$ cat src/rtl/wb_arbiter_if.sv
// Writeback arbiter bus: ALU and load producers in, register-file write port out.
// Bypass read ports exist only when WB_BYPASS_EN is defined.
interface wb_arbiter_if;
  logic        alu_valid;
  logic [2:0]  alu_wa;
  logic [31:0] alu_wd;
  logic        alu_stall;
  logic        ld_valid;
  logic        ld_ready;
  logic [2:0]  ld_wa;
  logic [31:0] ld_wd;
  logic        we;
  logic [2:0]  wa;
  logic [31:0] wd;
  logic [7:0]  pend;
`ifdef WB_BYPASS_EN
  logic [2:0]  ra1;
  logic [2:0]  ra2;
  logic [31:0] rd1_in;
  logic [31:0] rd2_in;
  logic [31:0] rd1_fwd;
  logic [31:0] rd2_fwd;

  modport master (
    input  alu_valid, alu_wa, alu_wd, ld_valid, ld_wa, ld_wd, ra1, ra2, rd1_in, rd2_in,
    output alu_stall, ld_ready, we, wa, wd, pend, rd1_fwd, rd2_fwd
  );
  modport slave (
    output alu_valid, alu_wa, alu_wd, ld_valid, ld_wa, ld_wd, ra1, ra2, rd1_in, rd2_in,
    input  alu_stall, ld_ready, we, wa, wd, pend, rd1_fwd, rd2_fwd
  );
`else
  modport master (
    input  alu_valid, alu_wa, alu_wd, ld_valid, ld_wa, ld_wd,
    output alu_stall, ld_ready, we, wa, wd, pend
  );
  modport slave (
    output alu_valid, alu_wa, alu_wd, ld_valid, ld_wa, ld_wd,
    input  alu_stall, ld_ready, we, wa, wd, pend
  );
`endif
endinterface

$ cat src/rtl/wb_arbiter.sv
// Writeback arbiter: ALU-priority merge of ALU and buffered load results onto the
// register-file write port, with a starvation guard. Optional macro: WB_BYPASS_EN.
module wb_arbiter #(
  parameter int DEPTH      = 4,
  parameter int STARVE_MAX = 4
) (
  input  logic         clk,
  input  logic         n_rst,
  wb_arbiter_if.master io_bus
);
  localparam int AW = (DEPTH > 1) ? $clog2(DEPTH) : 1;
  localparam int CW = AW + 1;
  localparam logic [CW-1:0] FULL_CNT   = CW'(DEPTH);
  localparam logic [3:0]    STARVE_LIM = 4'(STARVE_MAX);

  logic [2:0]    r_fifo_wa [DEPTH];
  logic [31:0]   r_fifo_wd [DEPTH];
  logic [AW-1:0] r_rd_ptr;
  logic [AW-1:0] r_wr_ptr;
  logic [CW-1:0] r_count;
  logic [3:0]    r_starve_cnt;
  logic          r_alu_stall;
  logic          r_we;
  logic [2:0]    r_wa;
  logic [31:0]   r_wd;

  logic          w_empty;
  logic          w_full;
  logic          w_ld_ready;
  logic          w_push;
  logic          w_pop;
  logic          w_alu_win;
  logic [3:0]    w_starve_next;
  logic [7:0]    w_entry_dec [DEPTH];
  logic [7:0]    w_pend;

  assign w_empty    = (r_count == '0);
  assign w_full     = (r_count == FULL_CNT);
  assign w_ld_ready = n_rst && !w_full;
  assign w_push     = io_bus.ld_valid && w_ld_ready;
  // A stall cycle always drains; otherwise the ALU owns the port whenever it offers.
  assign w_pop      = !w_empty && (r_alu_stall || !io_bus.alu_valid);
  assign w_alu_win  = io_bus.alu_valid && !w_pop;

  always_comb begin
    w_starve_next = r_starve_cnt;
    if (w_pop || w_empty) begin
      w_starve_next = 4'd0;
    end else if (w_alu_win) begin
      w_starve_next = r_starve_cnt + 4'd1;
    end
  end

  // Entry gi is live when its distance from the read pointer is below the count.
  generate
    for (genvar gi = 0; gi < DEPTH; gi++) begin : g_entry
      logic [AW-1:0] w_offset;
      logic          w_valid;
      assign w_offset        = AW'(gi) - r_rd_ptr;
      assign w_valid         = ({1'b0, w_offset} < r_count);
      assign w_entry_dec[gi] = w_valid ? (8'b1 << r_fifo_wa[gi]) : 8'b0;
    end
  endgenerate

  always_comb begin
    w_pend = 8'b0;
    for (int i = 0; i < DEPTH; i++) begin
      w_pend = w_pend | w_entry_dec[i];
    end
  end

  always_ff @(posedge clk) begin
    if (w_push) begin
      r_fifo_wa[r_wr_ptr] <= io_bus.ld_wa;
      r_fifo_wd[r_wr_ptr] <= io_bus.ld_wd;
    end
  end

  always_ff @(posedge clk) begin
    if (!n_rst) begin
      r_rd_ptr     <= '0;
      r_wr_ptr     <= '0;
      r_count      <= '0;
      r_starve_cnt <= 4'd0;
      r_alu_stall  <= 1'b0;
      r_we         <= 1'b0;
      r_wa         <= 3'd0;
      r_wd         <= 32'd0;
    end else begin
      if (w_push) begin
        r_wr_ptr <= r_wr_ptr + 1'b1;
      end
      if (w_pop) begin
        r_rd_ptr <= r_rd_ptr + 1'b1;
      end
      r_count      <= r_count + CW'(w_push) - CW'(w_pop);
      r_starve_cnt <= w_starve_next;
      r_alu_stall  <= (w_starve_next == STARVE_LIM);
      if (w_pop) begin
        r_we <= 1'b1;
        r_wa <= r_fifo_wa[r_rd_ptr];
        r_wd <= r_fifo_wd[r_rd_ptr];
      end else if (w_alu_win) begin
        r_we <= 1'b1;
        r_wa <= io_bus.alu_wa;
        r_wd <= io_bus.alu_wd;
      end else begin
        r_we <= 1'b0;
      end
    end
  end

  assign io_bus.alu_stall = r_alu_stall;
  assign io_bus.ld_ready  = w_ld_ready;
  assign io_bus.we        = r_we;
  assign io_bus.wa        = r_wa;
  assign io_bus.wd        = r_wd;
  assign io_bus.pend      = w_pend;

`ifdef WB_BYPASS_EN
  // Covers the cycle where the write is on the port but not yet in the file.
  assign io_bus.rd1_fwd = (r_we && r_wa == io_bus.ra1) ? r_wd : io_bus.rd1_in;
  assign io_bus.rd2_fwd = (r_we && r_wa == io_bus.ra2) ? r_wd : io_bus.rd2_in;
`endif
endmodule

$ cat src/flat_wrapper.sv
// flat-port wrapper written by rule: the top's interface ports become plain ports
module wb_arbiter_flat 
#(
  parameter int DEPTH      = 4,
  parameter int STARVE_MAX = 4
)
  (clk, n_rst, io_bus_alu_valid, io_bus_alu_wa, io_bus_alu_wd, io_bus_ld_valid, io_bus_ld_wa, io_bus_ld_wd, io_bus_alu_stall, io_bus_ld_ready, io_bus_we, io_bus_wa, io_bus_wd, io_bus_pend);
  wb_arbiter_if io_bus_i ();
  input  logic clk;
  input  logic n_rst;
  input wire logic [$bits(io_bus_i.alu_valid)-1:0] io_bus_alu_valid;
  input wire logic [$bits(io_bus_i.alu_wa)-1:0] io_bus_alu_wa;
  input wire logic [$bits(io_bus_i.alu_wd)-1:0] io_bus_alu_wd;
  input wire logic [$bits(io_bus_i.ld_valid)-1:0] io_bus_ld_valid;
  input wire logic [$bits(io_bus_i.ld_wa)-1:0] io_bus_ld_wa;
  input wire logic [$bits(io_bus_i.ld_wd)-1:0] io_bus_ld_wd;
  output wire logic [$bits(io_bus_i.alu_stall)-1:0] io_bus_alu_stall;
  output wire logic [$bits(io_bus_i.ld_ready)-1:0] io_bus_ld_ready;
  output wire logic [$bits(io_bus_i.we)-1:0] io_bus_we;
  output wire logic [$bits(io_bus_i.wa)-1:0] io_bus_wa;
  output wire logic [$bits(io_bus_i.wd)-1:0] io_bus_wd;
  output wire logic [$bits(io_bus_i.pend)-1:0] io_bus_pend;
  assign io_bus_i.alu_valid = io_bus_alu_valid;
  assign io_bus_i.alu_wa = io_bus_alu_wa;
  assign io_bus_i.alu_wd = io_bus_alu_wd;
  assign io_bus_i.ld_valid = io_bus_ld_valid;
  assign io_bus_i.ld_wa = io_bus_ld_wa;
  assign io_bus_i.ld_wd = io_bus_ld_wd;
  assign io_bus_alu_stall = io_bus_i.alu_stall;
  assign io_bus_ld_ready = io_bus_i.ld_ready;
  assign io_bus_we = io_bus_i.we;
  assign io_bus_wa = io_bus_i.wa;
  assign io_bus_wd = io_bus_i.wd;
  assign io_bus_pend = io_bus_i.pend;
  wb_arbiter #(.DEPTH(DEPTH), .STARVE_MAX(STARVE_MAX)) u_core (.clk(clk), .n_rst(n_rst), .io_bus(io_bus_i));
endmodule
$ cat config.mk
export PLATFORM = asap7
export DESIGN_NAME = wb_arbiter_flat
export DESIGN_NICKNAME = d
export VERILOG_FILES = /design/src/rtl/wb_arbiter_if.sv /design/src/rtl/wb_arbiter.sv /design/src/flat_wrapper.sv
export SDC_FILE = /design/constraint.sdc
export NUM_CORES = 1
export LEC_CHECK = 0
export BUFFER_PORTS_ARGS = -buffer_cell BUFx2_ASAP7_75t_R
export CORE_MARGIN = 1
export CORE_UTILIZATION = 55
export CORNER = BC
export DETAILED_ROUTE_END_ITERATION = 10
export PLACE_DENSITY = 0.77
export SYNTH_ARGS = -nofsm -noshare
export SYNTH_HDL_FRONTEND = slang
export SYNTH_SLANG_ARGS = --single-unit
$ cat constraint.sdc
# times in ps, capacitances in fF
create_clock -name clk -period 400 [get_ports clk]
set_clock_uncertainty 15 [all_clocks]
set_input_delay 80 -clock clk [delete_from_list [all_inputs] [get_ports clk]]
set_output_delay 80 -clock clk [all_outputs]
set_load 2 [all_outputs]
==> impl_metrics.yaml, run 1 <==
outcome:
  status: "completed"
sta:
  fin_crit_ps: 374.4
  rsz0062_at_grt: "false"
  tns_ps: 0
  hold_viol: 0
  maxSlewHeadroom_pct: 43.98
  max_freq_mhz: 2671
  fin_crit_sh_pct: 93.61
  final-max-slew-violation-count: 0
  tightest_slew_ps: 179.3
  finalSetupViolations: 0
setup_path:
  startpoint_type: "flop"
  path_class: "flop to output port"
  endpoint_kind: "output port"
  worstPathMaxFanout: 12
  critPathBufInv: 1
  crit_chain: "NAND2x1 -> AO221x1 -> AND4x1 -> OR4x1 -> BUFx2"
  crit_family: "simple AND/OR/NAND/NOR gates"
  cp_slowest_stage_delay_ps: 76
  cp_slowest_cell: "DFFHQNx1"
  required_ps: 305
  arrival_ps: 279
floorplan:
  coreArea_um2: 240.2
  start_util_pct: 55.99
  num_rows: 57
  die_w_um: 17.64
  die-area_um2: 311.0
  dieHeight_um: 17.64
  io_pins: 120
job:
  drv_cap: 0
final_layout:
  multi_input_area_um2: 63.12
  postLayoutCellArea_um2: 146.2
  drive_gt1_share_pct: 28.05
  final_cell_mix: "INVx1, DFFHQNx1, AND3x1, AO21x1, BUFx2"
  final_cells: 1301
  final_net_count: 1249
  regArea_um2: 55.45
  syn_to_final_growth_pct: 8.750
  n_fill_cell: 1317
  n_antenna_cell: 0
synth:
  syn-cell-area_um2: 134.5
  ys_ff_latch: 190
  synth_compound_area_share_pct: 24.53
  synth_cell_types: 30
  synth_seq_area_share_pct: 41.20
  synth_fa_ha_area_share_pct: 0.1518
  synthArstFlopShare_pct: 0
  synth_nets: 1196
  synth_comb_area_leader: "compound AO/OA/AOI/OAI gates"
  syn_avg_cell_area_um2: 0.1200
  yosys.area.top_type_share_pct: 41.20
  synth-xor-area-share_pct: 0.4771
  synth_area_leader_cell: "DFFHQNx1"
  ys_warn_count: 1
  synth_area_leaders: "DFFHQNx1, AND3x1, AO21x1, OA211x2, INVx1"
  synth_simple_gate_area_share_pct: 21.78
  syn_inst: 1121
  synthFlopType: "DFFHQNx1"
global_routing:
  grt_pass1_wl_um: 4431
  grtUsageTotal_pct: 11.16
  grt_pass1_vias: 8910
  grt-ovfl-total: 0
  grt_max_degree: 61
cts:
  cts_setup_buffers: 0
  cts_buffer_depth: 2
  clk_latency_ps: 65
  post_cts_resized: 0
  htree_num_levels: 4
  root_buffer: "BUFx4"
  cts_tree: "done"
  cts_buffers: 17
  path_clk_slew_ps: 18
  clock-sinks: 190
  holdBufCountCts: 0
power_and_ir_drop:
  power_density_nw_per_um2: 20160
  p_leak_nw: 92.99
  irDropWorstVdd_mv: 6.074
  total_power_mw: 2.948
drt:
  vias: 9952
  drtPass1Iterations: 3
  vias_per_cell: 7.650
  routed_wl_um: 2863
  drtIter0Drc: 288
  avgRoutedWirePerCell_um: 2.201
  drcViolationCount: 0
  ant_nets: 0
placed_design:
  gp_congestion: 0.5827
  placed_area_um2: 140.0
  io_buffers: 119
  dpl.hpwl_um: 1788
  place_inst: 1269
hold_path:
  min-delay-path-class: "input pin to flop"
## cell families (layout without fill, tap and decap cells)
group | count (synthesis) | after routing
and+or+nand+nor | 322 | 322
DFF | 190 | 190
adders and majority gates | 1 | 1
AOI/OAI and AO/OA | 319 | 319
buffers and inverters | 285 | 351
xor gates and xnor gates | 4 | 4
## state kept, by name (all words and copies together) (netlist names), named ones only
signal / count
u_core.io_bus.we: 1
u_core.r_starve_cnt: 4
u_core.io_bus.wd: 32
u_core.io_bus.wa: 3
u_core.r_wr_ptr: 2
u_core.r_count: 3
u_core.r_rd_ptr: 2
u_core.r_fifo_wa: 12
u_core.io_bus.alu_stall: 1
u_core.r_fifo_wd: 128
## metrics by stage
| step | util (%) | hold slack [ps] | worst slack (ps) |
|---|---|---|---|
| 6_report | 60.89 | 24.19 | 25.56 |
| 3_3_place_gp | 58.27 | 26.85 | 89.23 |
| 4_1_cts | 60.89 | 23.31 | 26.06 |
| 3_5_place_dp | 58.27 | 26.89 | 87.74 |
| 5_1_grt | 60.89 | 21.80 | 18.14 |
| 2_1_floorplan | - | 25.35 | 120.3 |
## layer usage
layer | wire length, µm | global-route usage [%] | part of all wire (%)
M2 | 1125 | 27.01 | 39
M3 | 1297 | 21.12 | 45
M4 | 373 | 4.282 | 13
M5 | 66 | 2.341 | 2.3
M6 | 0 | 0 | 0
M7 | 0 | 0 | 0
## layout make-up
| cell class | instances | share of cell area, % |
|---|---|---|
| repair buffers | 129 | 6.650 |
| inverters | 190 | 5.703 |
| multi-input cells | 646 | 43.16 |
| flip-flops and latches | 190 | 37.92 |
| clock buffers | 19 | 2.762 |
| clock inverters | 13 | 1.535 |
| well taps | 114 | 2.273 |
## path summary, 6_finish.rpt
path / startpoint / end / slack (ps) / cells after the start
setup / recovery: u_core.r_count[1] / io_bus_pend[1] / 26 / 5
hold / removal: io_bus_ld_wd[27] / u_core.r_fifo_wd[1][27] / 24 / 3
setup reg to reg: u_core.r_count[1] / u_core.r_fifo_wa[0][1] / 83 / 4
hold reg to reg: u_core.r_starve_cnt[3] / u_core.io_bus.alu_stall / 28 / 1
## power breakdown
group | internal (mW) | switching [mW]
logic | 0.546 | 0.496
clock network | 0.314 | 0.309
registers | 1.11 | 0.168
total | 1.97 | 0.973
## worst reg2reg max path: stages, from the launching register on
cell and delay (ps):
DFFHQNx1 76, NAND2x1 34, OA211x2 68, NAND2x2 85, AO21x1 32
## synthesized netlist by cell type (8+ instances only)
cell type	instances
AND4x1	24
INVx1	189
OA211x2	80
AND4x2	10
OR3x1	19
AND2x2	9
AO21x1	140
NOR2x1	10
AO32x1	29
NAND2x1	74
OA21x2	53
AND3x1	160
BUFx2	69
DFFHQNx1	190
BUFx3	20
OR4x1	8
Power figures use the tool's default switching activity.
==> inputs of run 2 (changes only) <==
CELL_PAD_IN_SITES_DETAIL_PLACEMENT = 1   (was not set)
CELL_PAD_IN_SITES_GLOBAL_PLACEMENT = 1   (was not set)
CORE_UTILIZATION = 46   (was 55)
PLACE_DENSITY = not set   (was 0.77)
PLACE_DENSITY_LB_ADDON = 0.1   (was not set)
clock period = 429 ps   (was 400 ps; I/O delays follow)
==> run 2 against run 1 <==
Net effect:
- combinational power down 6%
- hold slack better by 3.1 ps
- core utilization down 10 points
- highest routed layer unchanged
- die area up 17%
- flip-flop and latch count unchanged
==> impl_metrics.yaml, run 2 (synthesis gave the netlist of run 1 again) <==
outcome:
  status: "completed"
setup_path:
  endpoint_kind: "output port"
  startpoint_type: "flop"
  reg2reg_depth: 4
  worstPathMaxFanout: 12
  required_ps: 328
  arrival_ps: 279
  path_class: "flop to output port"
floorplan:
  die_w_um: 19.10
  num_rows: 63
  coreArea_um2: 290.3
  io_pins: 120
  die-area_um2: 364.7
  start_util_pct: 46.33
  dieHeight_um: 19.10
drt:
  routed_wl_um: 3207
  drcViolationCount: 0
  ant_nets: 0
  vias_per_cell: 7.631
  drtIter0Drc: 241
  avgRoutedWirePerCell_um: 2.442
  drtPass1Iterations: 3
  vias: 10020
cts:
  post_cts_resized: 0
  cts_buffer_depth: 2
  clk_latency_ps: 64
  clock-sinks: 190
  holdBufCountCts: 0
  htree_num_levels: 4
  cts_tree: "done"
  cts_buffers: 17
  root_buffer: "BUFx4"
  path_clk_slew_ps: 14
  cts_setup_buffers: 0
sta:
  fin_crit_sh_pct: 88.45
  finalSetupViolations: 0
  rsz0062_at_grt: "false"
  hold_viol: 0
  tns_ps: 0
  final-max-slew-violation-count: 0
  fin_crit_ps: 379.5
  tightest_slew_ps: 184.6
  max_freq_mhz: 2635
  maxSlewHeadroom_pct: 42.31
power_and_ir_drop:
  switchingPower_mw: 0.9058
  irDropWorstVdd_mv: 4.558
  seq_power_share_pct: 43.0
  p_sw_share_pct: 32.57
  p_leak_nw: 93.20
  p_int_mw: 1.875
  power_density_nw_per_um2: 18940
  comb_power_share_pct: 35.3
  power.share.clock_pct: 21.8
final_layout:
  largest_register_ffs: 128
  final_net_count: 1249
  final_cell_mix: "INVx1, DFFHQNx1, AND3x1, AO21x1, BUFx2"
  syn_to_final_growth_pct: 9.195
  largest_register: "u_core.r_fifo_wd"
  final_cells: 1313
  drive_gt1_share_pct: 28.05
  n_antenna_cell: 0
global_routing:
  grt_pass1_wl_um: 4927
  grt-ovfl-total: 0
  use_m2_pct: 25.97
  gr-usage-m4_pct: 2.387
  grtUsageTotal_pct: 10.66
  groute.layer.m3.usage_pct: 21.41
  top_usage_layer: "M2"
  grt_max_degree: 69
  grt_pass1_vias: 9361
placed_design:
  place_inst: 1281
  io_buffers: 119
  dpl.hpwl_um: 1937
  gp_congestion: 0.5317
hold_path:
  min-delay-path-class: "flop to flop"
  hold_depth: 1
job:
  drv_cap: 0
## run 2: cell types whose count changed in the layout (fill, tap and decap cells not counted)
| cell | before | now |
|---|---|---|
| CKINVDCx8 | 1 | 0 |
| BUFx3 | 7 | 8 |
| INVx6 | 3 | 1 |
| BUFx4f | 0 | 2 |
| BUFx6f | 3 | 2 |
| INVx3 | 2 | 3 |
| INVx5 | 4 | 2 |
| BUFx24 | 1 | 2 |
| CKINVDCx5p33 | 1 | 2 |
## run 2: cell type report
cell class                 instances  area [µm²]
timing repair buffer             129       9.667
sequential                       190       55.45
tap                              126       3.674
multi-input combinational        646       63.12
clock inverter                    10       1.881
fill                            2040       143.4
inverter                         190       8.340
clock buffer                      22       4.709
## run 2: worst max-delay path: stages (launching register included)
cell and delay (ps):
DFFHQNx1 76, NAND2x1 31, AO221x1 45, AND4x1 21
OR4x1 25, BUFx2 16
## run 2: path summary, 6_finish.rpt
| path | from | endpoint | slack, ps |
|---|---|---|---|
| hold reg to reg | u_core.r_starve_cnt[3] | u_core.io_bus.alu_stall | 27 |
| setup reg to reg | u_core.r_count[1] | u_core.r_fifo_wd[3][13] | 115 |
| hold / removal | u_core.r_starve_cnt[3] | u_core.io_bus.alu_stall | 27 |
| setup / recovery | u_core.r_count[1] | io_bus_pend[3] | 50 |
## run 2: power by group through the flow
stage                     Combinational (mW)  Sequential [mW]  Clock, mW
final                                  0.980             1.19      0.605
after global routing                    1.03             1.21      0.628
after CTS                              0.983             1.20      0.609
after detailed placement               0.979             1.22          0
after global placement                 0.970             1.22          0
after floorplan                        0.889             1.17          0
## run 2: through the flow
step | setup slack, ps | cell area [µm²] | hold WS (ps) | util (%) | power, mW
2_1_floorplan | 143.5 | 134.5 | 25.35 | - | 2.057
3_3_place_gp | 102.1 | 140.2 | 27.70 | 48.32 | 2.189
3_5_place_dp | 101.5 | 140.2 | 27.40 | 48.32 | 2.199
4_1_cts | 48.78 | 146.8 | 27.49 | 50.59 | 2.788
5_1_grt | 37.08 | 146.8 | 27.10 | 50.59 | 2.865
6_report | 49.54 | 146.8 | 27.25 | 50.59 | 2.781
## run 2: per-layer routing
| metal | wire (µm) | vias to the layer above |
|---|---|---|
| M6 | 0 | 0 |
| M2 | 1400 | 5561 |
| M7 | 0 | - |
| M5 | 64 | 0 |
| M4 | 227 | 77 |
| M3 | 1515 | 456 |
| M1 | - | 3925 |
==> inputs of run 3 (changes only) <==
MAX_ROUTING_LAYER = M5   (was not set)
TNS_END_PERCENT = 10   (was not set)
==> run 3 against run 2 <==
Net effect:
- fmax about the same
- critical path depth unchanged
- die area unchanged
- first-iteration DRC count up 23%
- register-to-register slack about the same
- hold slack worse by 0.16 ps
- critical endpoint is now io_bus_pend[6]
==> impl_metrics.yaml, run 3 (synthesis gave the netlist of run 1 again) <==
sta:
  fin_ws_ps: 49.34
  fin_hold_ws_ps: 27.09
  tightest_slew_ps: 185.6
  hold_viol: 0
  maxSlewHeadroom_pct: 42.00
  finalSetupViolations: 0
  max_freq_mhz: 2634
  rsz0062_at_grt: "false"
  tns_ps: 0
  final-max-slew-violation-count: 0
  fin_crit_sh_pct: 88.50
  fin_crit_ps: 379.7
drt:
  avgRoutedWirePerCell_um: 2.428
  vias_per_cell: 7.619
  vias: 10000
  ant_nets: 0
  wl_m4_um: 195
  drtPass1Iterations: 4
  wl_m2_um: 1436
  m3_length_um: 1491
  routed_wl_um: 3188
  drcViolationCount: 0
  drtIter0Drc: 297
cts:
  htree_num_levels: 4
  cts_buffers: 17
  post_cts_resized: 0
  clk_latency_ps: 64
  cts_setup_buffers: 0
  path_clk_slew_ps: 14
  cts_buffer_depth: 2
  clock-sinks: 190
  cts_tree: "done"
  root_buffer: "BUFx4"
  holdBufCountCts: 0
floorplan:
  start_util_pct: 46.33
  dieHeight_um: 19.10
  die-area_um2: 364.7
  coreArea_um2: 290.3
  io_pins: 120
  num_rows: 63
  die_w_um: 19.10
power_and_ir_drop:
  seq_power_share_pct: 42.2
  p_sw_share_pct: 31.87
  irDropWorstVdd_mv: 5.713
  p_int_mw: 1.930
  power.share.clock_pct: 23.2
  total_power_mw: 2.833
  power_density_nw_per_um2: 19210
  comb_power_share_pct: 34.6
  switchingPower_mw: 0.9027
  p_leak_nw: 93.90
setup_path:
  arrival_ps: 279
  path_class: "flop to output port"
  worstPathMaxFanout: 12
  required_ps: 328
  endpoint_kind: "output port"
  startpoint_type: "flop"
final_layout:
  drive_gt1_share_pct: 28.05
  final_cell_mix: "INVx1, DFFHQNx1, AND3x1, AO21x1, BUFx2"
  n_antenna_cell: 0
  n_fill_cell: 2034
  largest_register_ffs: 128
  final_net_count: 1249
  syn_to_final_growth_pct: 9.639
  regArea_um2: 55.45
  final_cells: 1313
  largest_register: "u_core.r_fifo_wd"
  multi_input_area_um2: 63.12
job:
  drv_cap: 0
placed_design:
  dpl.hpwl_um: 1925
  place_inst: 1281
  io_buffers: 119
  post-place-ws_ps: 102.4
  gp_congestion: 0.5640
global_routing:
  grt_max_degree: 69
  grt-ovfl-total: 0
  grt_pass1_wl_um: 4929
  grtUsageTotal_pct: 13.91
  grt_pass1_vias: 9412
hold_path:
  min-delay-path-class: "flop to flop"
outcome:
  status: "completed"
run 3: per-stage QoR:
| stage | util [%] | cell area, µm² |
|---|---|---|
| after floorplan | - | 134.5 |
| after global placement | 48.32 | 140.2 |
| after detailed placement | 48.32 | 140.2 |
| after CTS | 50.79 | 147.4 |
| after global routing | 50.79 | 147.4 |
| final | 50.79 | 147.4 |
run 3: area by class of cell:
cell class	count	area share (%)
Clock buffer	23	3.708
Timing Repair Buffer	129	6.557
Clock inverter	9	1.167
Multi-Input combinational cell	646	42.81
Sequential cell	190	37.61
Inverter	190	5.657
Tap cell	126	2.492
run 3: power groups by stage:
stage	logic, mW	registers, mW	clock network, mW
3_5_place_dp	0.977	1.22	0
5_1_grt	1.03	1.21	0.681
6_report	0.981	1.19	0.657
2_1_floorplan	0.889	1.17	0
3_3_place_gp	0.970	1.22	0
4_1_cts	0.981	1.20	0.663
run 3: worst max-delay path, stage by stage, from the launching register on:
cell and delay, ps:
DFFHQNx1 75, NAND2x1 31, AO221x1 45, AND4x1 21
OR4x1 24, BUFx2 16
run 3: path summary, 6_finish.rpt:
path                                from                 endpoint  slack, ps  cells after the start
setup / recovery       u_core.r_count[1]           io_bus_pend[6]         49                      5
hold / removal    u_core.r_starve_cnt[3]  u_core.io_bus.alu_stall         27                      1
setup reg to reg       u_core.r_count[0]       u_core.r_wr_ptr[1]        114                      5
hold reg to reg   u_core.r_starve_cnt[3]  u_core.io_bus.alu_stall         27                      1
run 3: per-layer routing:
layer	up-vias	share of wire, %	global-route usage (%)
M5	0	2.0	2.125
M1	3925	-	-
M3	431	47	21.24
M4	81	6.1	2.612
M6	0	0	-
M7	-	0	-
M2	5567	45	25.93
